==> src/rtl/demuxi_1to2.sv <==
// Registered 1-to-2 stream demultiplexer: steers each accepted word to channel s,
// with a one-entry output register, valid/ready handshake and delivery counter per channel.
module demuxi_1to2 #(
  parameter int unsigned W  = 3,
  parameter int unsigned CW = 8
) (
  input  logic          clk,
  input  logic          rst_n,
  input  logic          s,
  input  logic [W-1:0]  d,
  input  logic          in_valid,
  output logic          in_ready,
  output logic [W-1:0]  z0,
  output logic          z0_valid,
  input  logic          z0_ready,
  output logic [W-1:0]  z1,
  output logic          z1_valid,
  input  logic          z1_ready,
  output logic [CW-1:0] cnt0,
  output logic [CW-1:0] cnt1
);

  logic [W-1:0]  z0_q, z0_d, z1_q, z1_d;
  logic          z0_valid_q, z0_valid_d, z1_valid_q, z1_valid_d;
  logic [CW-1:0] cnt0_q, cnt0_d, cnt1_q, cnt1_d;
  logic          sel_valid, sel_ready, accept, load0, load1, drain0, drain1;

  always_comb begin
    // Only the selected channel gates the input: head-of-line blocking is intended.
    sel_valid  = s ? z1_valid_q : z0_valid_q;
    sel_ready  = s ? z1_ready : z0_ready;
    in_ready   = !sel_valid || sel_ready;
    accept     = in_valid && in_ready;
    load0      = accept && !s;
    load1      = accept && s;
    drain0     = z0_valid_q && z0_ready;
    drain1     = z1_valid_q && z1_ready;

    z0_d       = load0 ? d : z0_q;
    z1_d       = load1 ? d : z1_q;
    z0_valid_d = load0 || (z0_valid_q && !z0_ready);
    z1_valid_d = load1 || (z1_valid_q && !z1_ready);
    cnt0_d     = cnt0_q + {{(CW-1){1'b0}}, drain0};
    cnt1_d     = cnt1_q + {{(CW-1){1'b0}}, drain1};
  end

  always_ff @(posedge clk or negedge rst_n) begin
    if (!rst_n) begin
      z0_q       <= '0;
      z1_q       <= '0;
      z0_valid_q <= 1'b0;
      z1_valid_q <= 1'b0;
      cnt0_q     <= '0;
      cnt1_q     <= '0;
    end else begin
      z0_q       <= z0_d;
      z1_q       <= z1_d;
      z0_valid_q <= z0_valid_d;
      z1_valid_q <= z1_valid_d;
      cnt0_q     <= cnt0_d;
      cnt1_q     <= cnt1_d;
    end
  end

  assign z0       = z0_q;
  assign z1       = z1_q;
  assign z0_valid = z0_valid_q;
  assign z1_valid = z1_valid_q;
  assign cnt0     = cnt0_q;
  assign cnt1     = cnt1_q;

endmodule
==> config.mk <==
export PLATFORM = asap7
export DESIGN_NAME = demuxi_1to2
export DESIGN_NICKNAME = d
export VERILOG_FILES = /design/src/rtl/demuxi_1to2.sv
export SDC_FILE = /design/constraint.sdc
export NUM_CORES = 1
export LEC_CHECK = 0
export BUFFER_PORTS_ARGS = -buffer_cell BUFx3_ASAP7_75t_R
export CORE_MARGIN = 0.5
export CORE_UTILIZATION = 52
export CORNER = TC
export DETAILED_ROUTE_END_ITERATION = 10
export PLACE_DENSITY = 0.76
export SYNTH_ARGS = -nofsm -noshare
export SYNTH_HDL_FRONTEND = slang
export SYNTH_SLANG_ARGS = --single-unit
export TNS_END_PERCENT = 10
==> constraint.sdc <==
# times in ps, capacitances in fF
create_clock -name clk -period 270 [get_ports clk]
set_input_delay 54 -clock clk [delete_from_list [all_inputs] [get_ports clk]]
set_output_delay 54 -clock clk [all_outputs]
set_load 5 [all_outputs]
# --- After elaboration in Yosys (flattened, before gate mapping) ---
# Cells that the tools add are included.
word_totals:
  ff_bits: 24
  inputBits: 9
  output_inout_bits: 25
  elab_cells: 24
op_classes:
  add_sub_neg: 2
  mux: 2
  reduce_logical: 14
ops:
  columns: ["cell", "count"]
  rows:
  - ["adder 8 x 1 -> 8 bit", 2]
  - ["logical AND 1 bit", 7]
  - ["logical NOT 1 bit", 4]
  - ["logical OR 1 bit", 3]
  - ["two-way mux 1 bit", 2]

# --- Longest topological paths before layout ---
# Gate-level depths: netlist of run 1.
logic_depth:
  ltp_word: 6
  mapped_depth: 4
  depth_no_buf: 4

# --- Worst setup path after synthesis of run 1 ---
# Ideal clock, no wire load.
synth_timing:
  kind: "register to register"
  startpoint: "register cnt0_q[1], in the netlist cnt0[1]"
  endpoint: "register cnt0_q[7], in the netlist cnt0[7]"
  setup_ps: 28.0
  arrival_ps: 211.0
  required_ps: 242.0
  setup_slack_ps: 30.9
  path_stages_with_launch: 5
  path_buffers: 0
  synth_period_minus_slack_ps: 239.1
  path_cell_list: "DFFASRHQNx1 -> OR2x2 -> OR5x1 -> OR4x1 -> XNOR2x1"
synth_between:
  elab_chain_cells: 1
synth_lines:
  columns: ["element", "line_no", "source"]
  rows:
  - ["from (decl)", "25", "logic [CW-1:0] cnt0_q, cnt0_d, cnt1_q, cnt1_d;"]
  - ["from (signal assigned)", "60", "cnt0_q <= cnt0_d;"]
  - ["adder 8 x 1 -> 8 bit", "43", "cnt0_d = cnt0_q + {{(CW-1){1'b0}}, drain0};"]
  - ["named net cnt0_d[7]", "25", null]
# The timed path passes the listed nets, and every way through them passes these cells.
# A chain may end at the register's enable or synchronous reset.

# --- Worst setup path in the final report of run 1 ---
layout_timing:
  startpoint: "register z1_valid_q, in the netlist z1_valid"
  endpoint: "output in_ready"
layout_between:
  elab_chain_cells: 3
layout_lines:
  columns: ["element", "line_no", "source"]
  rows:
  - ["from (decl)", "24", "logic z0_valid_q, z0_valid_d, z1_valid_q, z1_valid_d;"]
  - ["from (signal assigned)", "59", "z1_valid_q <= z1_valid_d;"]
  - ["two-way mux 1 bit", "30", "sel_valid = s ? z1_valid_q : z0_valid_q;"]
  - ["logical NOT 1 bit", "32", "in_ready = !sel_valid || sel_ready;"]
  - ["logical OR 1 bit", "32", null]
  - ["to (decl)", "12", "output logic in_ready,"]
# Every way passes these cells.

==> impl_results.md, run 1 <==
- Final Setup Violations: 0
- Worst Reg-to-Reg Cells: 4
- CTS Root Cell: BUFx2
- Initial drt markers: 22
- CTS Buf Count: 3
- Worst setup EP type: primary output
- Fmax: 3.824 GHz
- Clk Latency, worst-skew pair: 47 ps
- Global-route wire length before repair: 446 um
- Fillers: 172
- Critical path launch point type: register
- Synth warnings: 1
- CTS Buffer Depth: 2
- Setup WS post-layout: 8.495 ps
- Fraction of layout instances using a drive strength above 1: 34.52%
- Synth Cell Area: 16.30 um2
- Max incr delay on CP: 82 ps
- Crit path time final: 261.5 ps
- Row count: 20
- Pwr/cell area: 22170 nW/um2
- DRC viols: 0
- Most common cell after layout, fill and taps aside: BUFx3
- # diodes: 0
- Yosys reg bits: 24
- Via-per-instance ratio: 5.250
- CTS tree: done
- DR vias: 1092
- CTS resizes: 0
- Total power draw: 480.6 uW
- Dpl ws: 26.95 ps
- Kind of critical path: register to primary output
- DR WL/cell: 1.260 um
- Final ANT Viol Nets: 0
- Die area: 43.53 um2
- All-Layer GR Usage: 8.174%
- Gpl congestion: 0.4831
- Max Slew Vio Count: 0
- Setup slack, reg-to-reg: 23 ps
- Register area share after synthesis: 55.81%
- IO Port Bufs: 33
- Setup TNS: 0 ps
- Max H-tree Level: 1
- DIE WIDTH: 6.598 um
- Cell Chain, Critical Path: OR3x1, OA21x2, BUFx3
- Crit path required time: 216 ps
- Period Utilization, post-route: 96.85%
- Post-CTS Hold Fix Bufs: 0
- Num Clock Sinks: 24
- End-of-flow core utilization: 72.89%
- VDD IR max: 10090 uV
- Core footprint: 29.74 um2
- Reg clk slew, reported paths: 37 ps
- Final WL: 262 um
- Crit path max-delay cell type: DFFASRHQNx1
- Status: finished clean
- Pin count of the biggest net entering global routing: 25
- Final HPWL DP: 204.9 um
- I/O pin total: 34
- Vias in the first global route: 1078
- Final #Nets: 179
- Fin. Hold Viols: 0
- Post-synthesis instance total: 108
- Grt ovf: 0
- R2R Path Start: cnt0[1]
- RR Endpoint: cnt0[7]
- Pleak: 0.01345 uW
- RSZ-0062 raised after global routing: false
- Crit Path Max Fanout: 6
- CP arrival: 208 ps
- Slew @ Worst Pin: 72.07 ps
- Clock Skews: 3.404 ps
- Mean post-synth cell area: 0.1509 um2
- Die Height: 6.598 um
- Max_slew headroom: 77.48%
- Max-Cap Viols: 0
- Area added between synthesis and finish: 33.01%
- Post-synthesis cell type count: 19
- Most frequent cells in the layout: BUFx3, INVx1, DFFASRHQNx1, TIEHIx1, XNOR2x2
- DRT Pass-1 Iters: 3
- HP Class: primary input to asynchronous set/reset pin
- Initial core utilization: 54.80%
[kinds of logic (layout without fill, tap and decap cells)]
group / Yosys count / in the layout / share of synthesized area [%]
buffers and inverters: 29 / 66 / 7.961
AND/OR/NAND/NOR: 28 / 28 / 15.83
flip-flops: 24 / 24 / 55.81
AO/OA/AOI/OAI: 15 / 15 / 9.123
XOR/XNOR: 11 / 11 / 11.00
other: 1 / 24 / 0.2683
[flip-flops by register name, indices dropped and copies added (netlist names)]
register  count
cnt0          8
cnt1          8
z0            3
z0_valid      1
z1            3
z1_valid      1
[repair_timing]
item	in CTS	in global routing
endpoints found under the hold margin	0	0
setup endpoints to repair	0	1
setup buffers	0	2
[metrics by stage]
stage	hold WS (ps)	instances	area, um2
after floorplan	32.84	131	17.31
after global placement	63.24	203	21.29
after detailed placement	63.89	203	21.29
after CTS	4.438	206	21.51
after global routing	3.107	208	21.68
final	3.044	208	21.68
[cell usage after synthesis (all sizes together)]
cell type	count	area [um2]
TIEHI	1	0.04374
AND2	4	0.3499
INV	28	1.225
OR4	4	0.4082
OR3	6	0.5249
AND3	1	0.08748
DFFASRHQN	24	9.098
OA21	4	0.4082
NAND2	2	0.1750
NOR2	6	0.5249
BUF	1	0.07290
OAI21	3	0.3499
OR2	2	0.1750
AND4	1	0.1021
AO21	7	0.6124
XNOR2	11	1.793
OR5	2	0.2333
OA211	1	0.1166
[final cells by class]
| cell class | instances | area, um2 | area share [%] |
|---|---|---|---|
| Sequential cell | 24 | 9.098 | 41.96 |
| Tie cell | 24 | 1.050 | 4.842 |
| Timing Repair Buffer | 35 | 3.062 | 14.12 |
| Clock buffer | 3 | 0.2187 | 1.009 |
| Inverter | 28 | 1.225 | 5.649 |
| Multi-Input combinational cell | 54 | 5.861 | 27.03 |
| Tap cell | 40 | 1.166 | 5.380 |
[power breakdown]
group,total (uW),switching [uW],internal (uW)
sequential,195,37.5,157
clock,40.8,29.1,11.7
combinational,245,133,112
[metal layers]
layer	wire length [um]	global-route usage (%)	vias to the layer above	share of wire, %
M1	-	-	425	-
M2	97	18.85	590	37
M3	130	15.63	53	50
M4	18	2.185	24	6.9
M5	15	3.976	0	5.7
M6	0	0	0	0
M7	0	0	-	0
[worst max path at each step]
stage / endpoint / slack (ps) / cells after the start / start
4_1_cts: in_ready / 0.3 / 3 / z0_valid
5_1_grt: in_ready / 0.4 / 3 / z1_valid
3_3_place_gp: cnt0[7] / 31 / 4 / cnt0[1]
2_1_floorplan: cnt0[7] / 31 / 4 / cnt0[1]
3_5_place_dp: cnt0[7] / 27 / 4 / cnt0[1]
6_report: in_ready / 8 / 3 / z1_valid
[critical path, delay by kind of cell (launching register included)]
family                 cells  cell delay [ps]
buffers and inverters      1               23
AO/OA/AOI/OAI              1               18
flip-flops                 1               82
AND/OR/NAND/NOR            1               36
No activity file was read; power rests on OpenSTA's default activity.
==> run 2, diff against run 1 <==
==> constraint.sdc (replaced) <==
# times in ps, capacitances in fF
create_clock -name clk -period 270 [get_ports clk]
set_input_delay 54 -clock clk [delete_from_list [all_inputs] [get_ports clk]]
set_output_delay 54 -clock clk [all_outputs]
set_load 1 [all_outputs]
==> run 2 against run 1 <==
  * Clock-buffer cell count rose by 1
  * First-iteration DRC count fell by 41%
  * Cell count rose by 0.48%
==> impl_results.md, run 2 (same netlist as run 1, synthesis figures left out) <==
- Status: finished clean
- Multi-input gate area: 5.861 um2 (unchanged)
- Crit path max-delay cell type: DFFASRHQNx1
- Final #Nets: 179 (unchanged)
- Top Layer Used: M5
- DRT Pass-1 Iters: 3 (unchanged)
- Clock Skews: 3.827 ps (+0.4230 ps)
- CTS tree: done
- I/O pin total: 34 (unchanged)
- Crit path time final: 262.3 ps (+0.8122 ps)
- Period Utilization, post-route: 97.15% (+0.30 points)
- Reg clk slew, reported paths: 40 ps (+2 ps)
- DIE WIDTH: 6.598 um (unchanged)
- HP Class: primary input to asynchronous set/reset pin
- Worst Reg-to-Reg Cells: 4 (unchanged)
- M4 wire length: 23 um (+28%)
- Initial drt markers: 13 (-41%)
- DR WL/cell: 1.167 um (-7.3%)
- Worst setup EP type: primary output
- M2 WL: 91 um (-6.2%)
- Post-CTS Hold Fix Bufs: 0 (unchanged)
- WHS: 2.191 ps (-0.8534 ps)
- Critical path's most frequent cell: BUFx3
- Most common cell after layout, fill and taps aside: BUFx3
- Die Height: 6.598 um (unchanged)
- Crit Path Max Fanout: 5 (-1)
- Cell Chain, Critical Path: BUFx3, OR2x2, OA21x2, BUFx3
- Row count: 20 (unchanged)
- Fraction of layout instances using a drive strength above 1: 34.91% (+0.39 points)
- Grt ovf: 0 (unchanged)
- Fmax: 3.812 GHz (-0.31%)
- Pwr/cell area: 19490 nW/um2 (-12%)
- Pin count of the biggest net entering global routing: 25 (unchanged)
- Max-Cap Viols: 0 (unchanged)
- Most frequent cells in the layout: BUFx3, INVx1, DFFASRHQNx1, TIEHIx1, XNOR2x2
- DRC viols: 0 (unchanged)
- VDD IR max: 9565 uV (-5.2%)
- CTS Root Cell: BUFx2
- Global-route wire length before repair: 417 um (-6.5%)
- Setup bufs post-CTS: 0 (unchanged)
- Final ANT Viol Nets: 0 (unchanged)
- Pleak: 0.01369 uW (+1.8%)
- Setup TNS: 0 ps (unchanged)
- Max Slew Vio Count: 0 (unchanged)
- Final HPWL DP: 193.1 um (-5.8%)
- Final Setup Violations: 0 (unchanged)
- Fillers: 156 (-9.3%)
- Final WL: 244 um (-6.9%)
- Slew @ Worst Pin: 70.44 ps (-1.636 ps)
- End-of-flow core utilization: 73.48% (+0.59 points)
- Clk Latency, worst-skew pair: 48 ps (about the same)
- Kind of critical path: register to primary output
- CTS Buffer Depth: 2 (unchanged)
- FF/Latch Area: 9.098 um2 (unchanged)
- All-Layer GR Usage: 7.698% (-0.48 points)
- CTS resizes: 0 (unchanged)
- Max H-tree Level: 1 (unchanged)
- DR vias: 1107 (+1.4%)
- Routed wl M3: 115 um (-12%)
- Max_slew headroom: 77.99% (+0.51 points)
- IO Port Bufs: 33 (unchanged)
- Critical path launch point type: register
- Vias in the first global route: 1032 (-4.3%)
- Max incr delay on CP: 67 ps (-15 ps)
- Initial core utilization: 54.80% (unchanged)
- Num Clock Sinks: 24 (unchanged)
- RSZ-0062 raised after global routing: true
- Crit path required time: 216 ps (about the same)
- Core footprint: 29.74 um2 (unchanged)
- CTS Buf Count: 3 (unchanged)
- # diodes: 0 (unchanged)
- Area added between synthesis and finish: 34.08%
- Die area: 43.53 um2 (unchanged)
- CP arrival: 208 ps (about the same)
- Gpl congestion: 0.4840 (+0.19%)
- Via-per-instance ratio: 5.297 (+0.89%)
- Fin. Hold Viols: 0 (unchanged)
==> run 2: cell types whose count changed in the layout (fill, tap and decap cells not counted) <==
cell   before  now
BUFx8       0    1
==> run 2: worst paths after layout <==
check / from / endpoint / slack (ps)
setup / recovery: z0_valid / in_ready / 8
hold / removal: rst_n / cnt0[7] / 2
setup reg to reg: cnt0[1] / cnt0[7] / 24
hold reg to reg: cnt0[7] / cnt0[7] / 66
max in group asynchronous: rst_n / z1[0] / 245
min in group clk: d[2] / z1[2] / 19
==> run 2: critical path: cells and delay by family (launching register included) <==
family,cells,cell delay [ps]
flops,1,67
buf+inv,2,44
compound gates,1,24
simple gates,1,25
==> run 2: area by class of cell <==
class,count,share of cell area [%]
clock buffers,4,1.801
multi-input cells,54,26.82
flip-flops and latches,24,41.63
inverters,28,5.604
well taps,40,5.337
tie cells,24,4.803
repair buffers,35,14.01
==> run 2: routing by layer <==
layer  vias up  track usage [%]
M1         426                -
M2         581            17.20
M3          77            14.12
M4          23            3.277
M5           0            3.874
M6           0                0
M7           -                0
==> run 2: where the power goes <==
group / switching, uW / leakage (uW) / internal, uW / total, uW
combinational: 68.3 / 0.00892 / 109 / 178
sequential: 36.3 / 0.00432 / 157 / 194
clock: 30.7 / 0.000443 / 23.9 / 54.6
total: 135 / 0.0137 / 291 / 426
==> run 2: through the flow <==
step / setup slack (ps) / instance area (um2) / std cells / total power [uW]
5_1_grt: -0.1132 / 21.86 / 209 / 442.4
2_1_floorplan: 34.34 / 17.31 / 131 / 300.1
4_1_cts: 5.602 / 21.77 / 208 / 428.5
3_3_place_gp: 30.62 / 21.37 / 204 / 373.4
3_5_place_dp: 27.74 / 21.37 / 204 / 375.9
6_report: 7.683 / 21.86 / 209 / 426.1
==> run 3, diff against run 2 <==
--- a/config.mk
+++ b/config.mk
@@ -6,11 +6,13 @@
 export NUM_CORES = 1
 export LEC_CHECK = 0
 export BUFFER_PORTS_ARGS = -buffer_cell BUFx3_ASAP7_75t_R
+export CELL_PAD_IN_SITES_DETAIL_PLACEMENT = 2
+export CELL_PAD_IN_SITES_GLOBAL_PLACEMENT = 2
 export CORE_MARGIN = 0.5
-export CORE_UTILIZATION = 52
+export CORE_UTILIZATION = 34
 export CORNER = TC
 export DETAILED_ROUTE_END_ITERATION = 10
-export PLACE_DENSITY = 0.76
+export PLACE_DENSITY = 0.75
 export SYNTH_ARGS = -nofsm -noshare
 export SYNTH_HDL_FRONTEND = slang
 export SYNTH_SLANG_ARGS = --single-unit
==> run 3 against run 2 <==
  * Clock power rose by 1%
  * Sequential share of layout area fell by 0.71 points
  * Utilization fell by 25 points
  * Die area rose by 44%
  * Maximum frequency fell by 0.22%
  * Hold slack got worse by 1.8 ps
  * Flip-flop and latch count did not move
  * Clock-buffer cell count did not move
  * Combinational power barely moved
  * Total power rose by 1.3%
  * Critical path type unchanged
  * Largest power group unchanged
==> impl_results.md, run 3 (same netlist as run 1, synthesis figures left out) <==
- Slew @ Worst Pin: 77.26 ps (+6.820 ps)
- Final WL: 318 um (+30%)
- Critical path's most frequent cell: BUFx3
- Fraction of layout instances using a drive strength above 1: 35.29% (+0.38 points)
- Routed wl M3: 163 um (+42%)
- Setup WS post-layout: 7.097 ps (-0.5857 ps)
- Dpl ws: 25.63 ps (-2.111 ps)
- Gate power share: 42.1% (+0.4 points)
- M2 WL: 118 um (+30%)
- Area added between synthesis and finish: 36.41%
- M4 wire length: 20 um (-13%)
- Clock Skews: 4.668 ps (+0.8407 ps)
- CP bufs+invs: 2 (unchanged)
- Pin count of the biggest net entering global routing: 25 (unchanged)
- Critical path launch point type: register
- Crit path time final: 262.9 ps (+0.5857 ps)
- # diodes: 0 (unchanged)
- Max incr delay on CP: 67 ps (about the same)
- Global-route wire length before repair: 509 um (+22%)
- Max H-tree Level: 1 (unchanged)
- Core footprint: 46.29 um2 (+56%)
- Most frequent cells in the layout: BUFx3, INVx1, DFFASRHQNx1, TIEHIx1, XNOR2x2
- Crit path max-delay cell type: DFFASRHQNx1
- Fmax: 3.804 GHz (-0.22%)
- Final HPWL DP: 251 um (+30%)
- Non-filler instance count after layout: 220 (+5.3%)
- Reg clk slew, reported paths: 42 ps (+2 ps)
- Row count: 25 (+25%)
- Multi-input gate area: 5.861 um2 (unchanged)
- CTS Buf Count: 3 (unchanged)
- Initial core utilization: 35.21% (-20 points)
- Inst Count DP: 214 (+4.9%)
- Pwr/cell area: 19410 nW/um2 (-0.46%)
- Worst Reg-to-Reg Cells: 4 (unchanged)
- Kind of critical path: register to primary output
- Grt ovf: 0 (unchanged)
- Most common cell after layout, fill and taps aside: BUFx3
- Crit Path Max Fanout: 4 (-1)
- Initial drt markers: 16 (+3)
- DRC viols: 0 (unchanged)
- Clk Latency, worst-skew pair: 49 ps (about the same)
- Switching share of total power: 32.51% (+0.74 points)
- Cell count along the critical path: 4 (unchanged)
- Max Slew Vio Count: 0 (unchanged)
- Final #Nets: 180 (+0.56%)
- Period Utilization, post-route: 97.37% (+0.22 points)
- DIE WIDTH: 7.924 um (+20%)
- Die area: 62.79 um2 (+44%)
- CTS tree: done
- Int Pwr: 291.2 uW (+0.17%)
- P_sw: 140.3 uW (+3.6%)
- Status: finished clean
- Vias in the first global route: 1194 (+16%)
- Max-Cap Viols: 0 (unchanged)
- CP arrival: 209 ps (about the same)
- All-Layer GR Usage: 6.710% (-0.99 points)
- DRT Pass-1 Iters: 2 (-1)
- Final ANT Viol Nets: 0 (unchanged)
- DR WL/cell: 1.445 um (+24%)
- Cell Chain, Critical Path: BUFx3, OR2x2, OA21x2, BUFx3
- DR vias: 1132 (+2.3%)
- CTS resizes: 0 (unchanged)
- CTS Root Cell: BUFx2
- Clk pwr share: 12.8% (about the same)
- HP Class: primary input to asynchronous set/reset pin
- Kind of cell adding the most delay to the critical path: flip-flops
- RSZ-0062 raised after global routing: true
- Sequential Power Share: 45.1% (-0.3 points)
- VDD IR max: 3064 uV (-68%)
- Max_slew headroom: 75.86% (-2.1 points)
- Pleak: 0.01379 uW (+0.78%)
- Crit path required time: 216 ps (about the same)
- Fillers: 316 (+100%)
- Top Layer Used: M5
- Worst setup EP type: primary output
- FF/Latch Area: 9.098 um2 (unchanged)
- Fin. Hold Viols: 0 (unchanged)
- IO Port Bufs: 33 (unchanged)
- Final Setup Violations: 0 (unchanged)
- Num Clock Sinks: 24 (unchanged)
- Gpl congestion: 0.4892 (+1.1%)
- CTS Buffer Depth: 2 (unchanged)
- Die Height: 7.924 um (+20%)
- Via-per-instance ratio: 5.145 (-2.9%)
- I/O pin total: 34 (unchanged)
run 3: changes by cell type in the layout (fill, tap and decap cells not counted), sizes merged:
cell,before,now
BUF,39,40
run 3: cell type report:
class / instances / area share, %
Timing Repair Buffer: 36 / 14.16
Multi-Input combinational cell: 54 / 26.36
Tap cell: 50 / 6.557
Tie cell: 24 / 4.721
Inverter: 28 / 5.508
Sequential cell: 24 / 40.92
Clock buffer: 4 / 1.770
run 3: worst register-to-register path: cells and delay by family (launching register included):
family | cells | stage delay [ps]
simple gates | 3 | 143
flops | 1 | 74
xor+xnor | 1 | 14
run 3: through the flow:
stage,total power (uW),area [um2],utilization [%],hold WS [ps],TNS (ps)
5_1_grt,448.6,22.23,48.03,0.6913,-2.470
2_1_floorplan,300.1,17.31,-,32.84,0
3_5_place_dp,380.3,21.67,46.80,64.70,0
6_report,431.5,22.23,48.03,0.3576,0
4_1_cts,434.0,22.06,47.65,2.266,0
3_3_place_gp,374.7,21.67,46.80,64.26,0
run 3: power by group through the flow:
stage,registers [uW],logic (uW),clock network (uW)
after floorplan,194,106,0
after global placement,197,178,0
after detailed placement,199,182,0
after CTS,195,183,56.7
after global routing,198,191,59.6
final,195,181,55.4
run 3: path summary, 6_finish.rpt:
path	end	from	slack [ps]
max	in_ready	z0_valid	7
min	cnt0[6]	rst_n	0.4
max reg2reg	cnt0[7]	cnt0[1]	23
min reg2reg	cnt0[7]	cnt0[7]	66
max in group asynchronous	z1[0]	rst_n	242
min in group clk	z1[1]	d[1]	19
run 3: per-layer routing:
| layer | vias up | global-route usage (%) |
|---|---|---|
| M1 | 428 | - |
| M2 | 636 | 13.01 |
| M3 | 49 | 14.76 |
| M4 | 19 | 2.089 |
| M5 | 0 | 2.626 |
| M6 | 0 | 0 |
| M7 | - | 0 |
run 3: timing repair:
item | in CTS | in global routing
hold buffers | 0 | 0
setup endpoints to repair | 0 | 1
setup buffers | 0 | 2
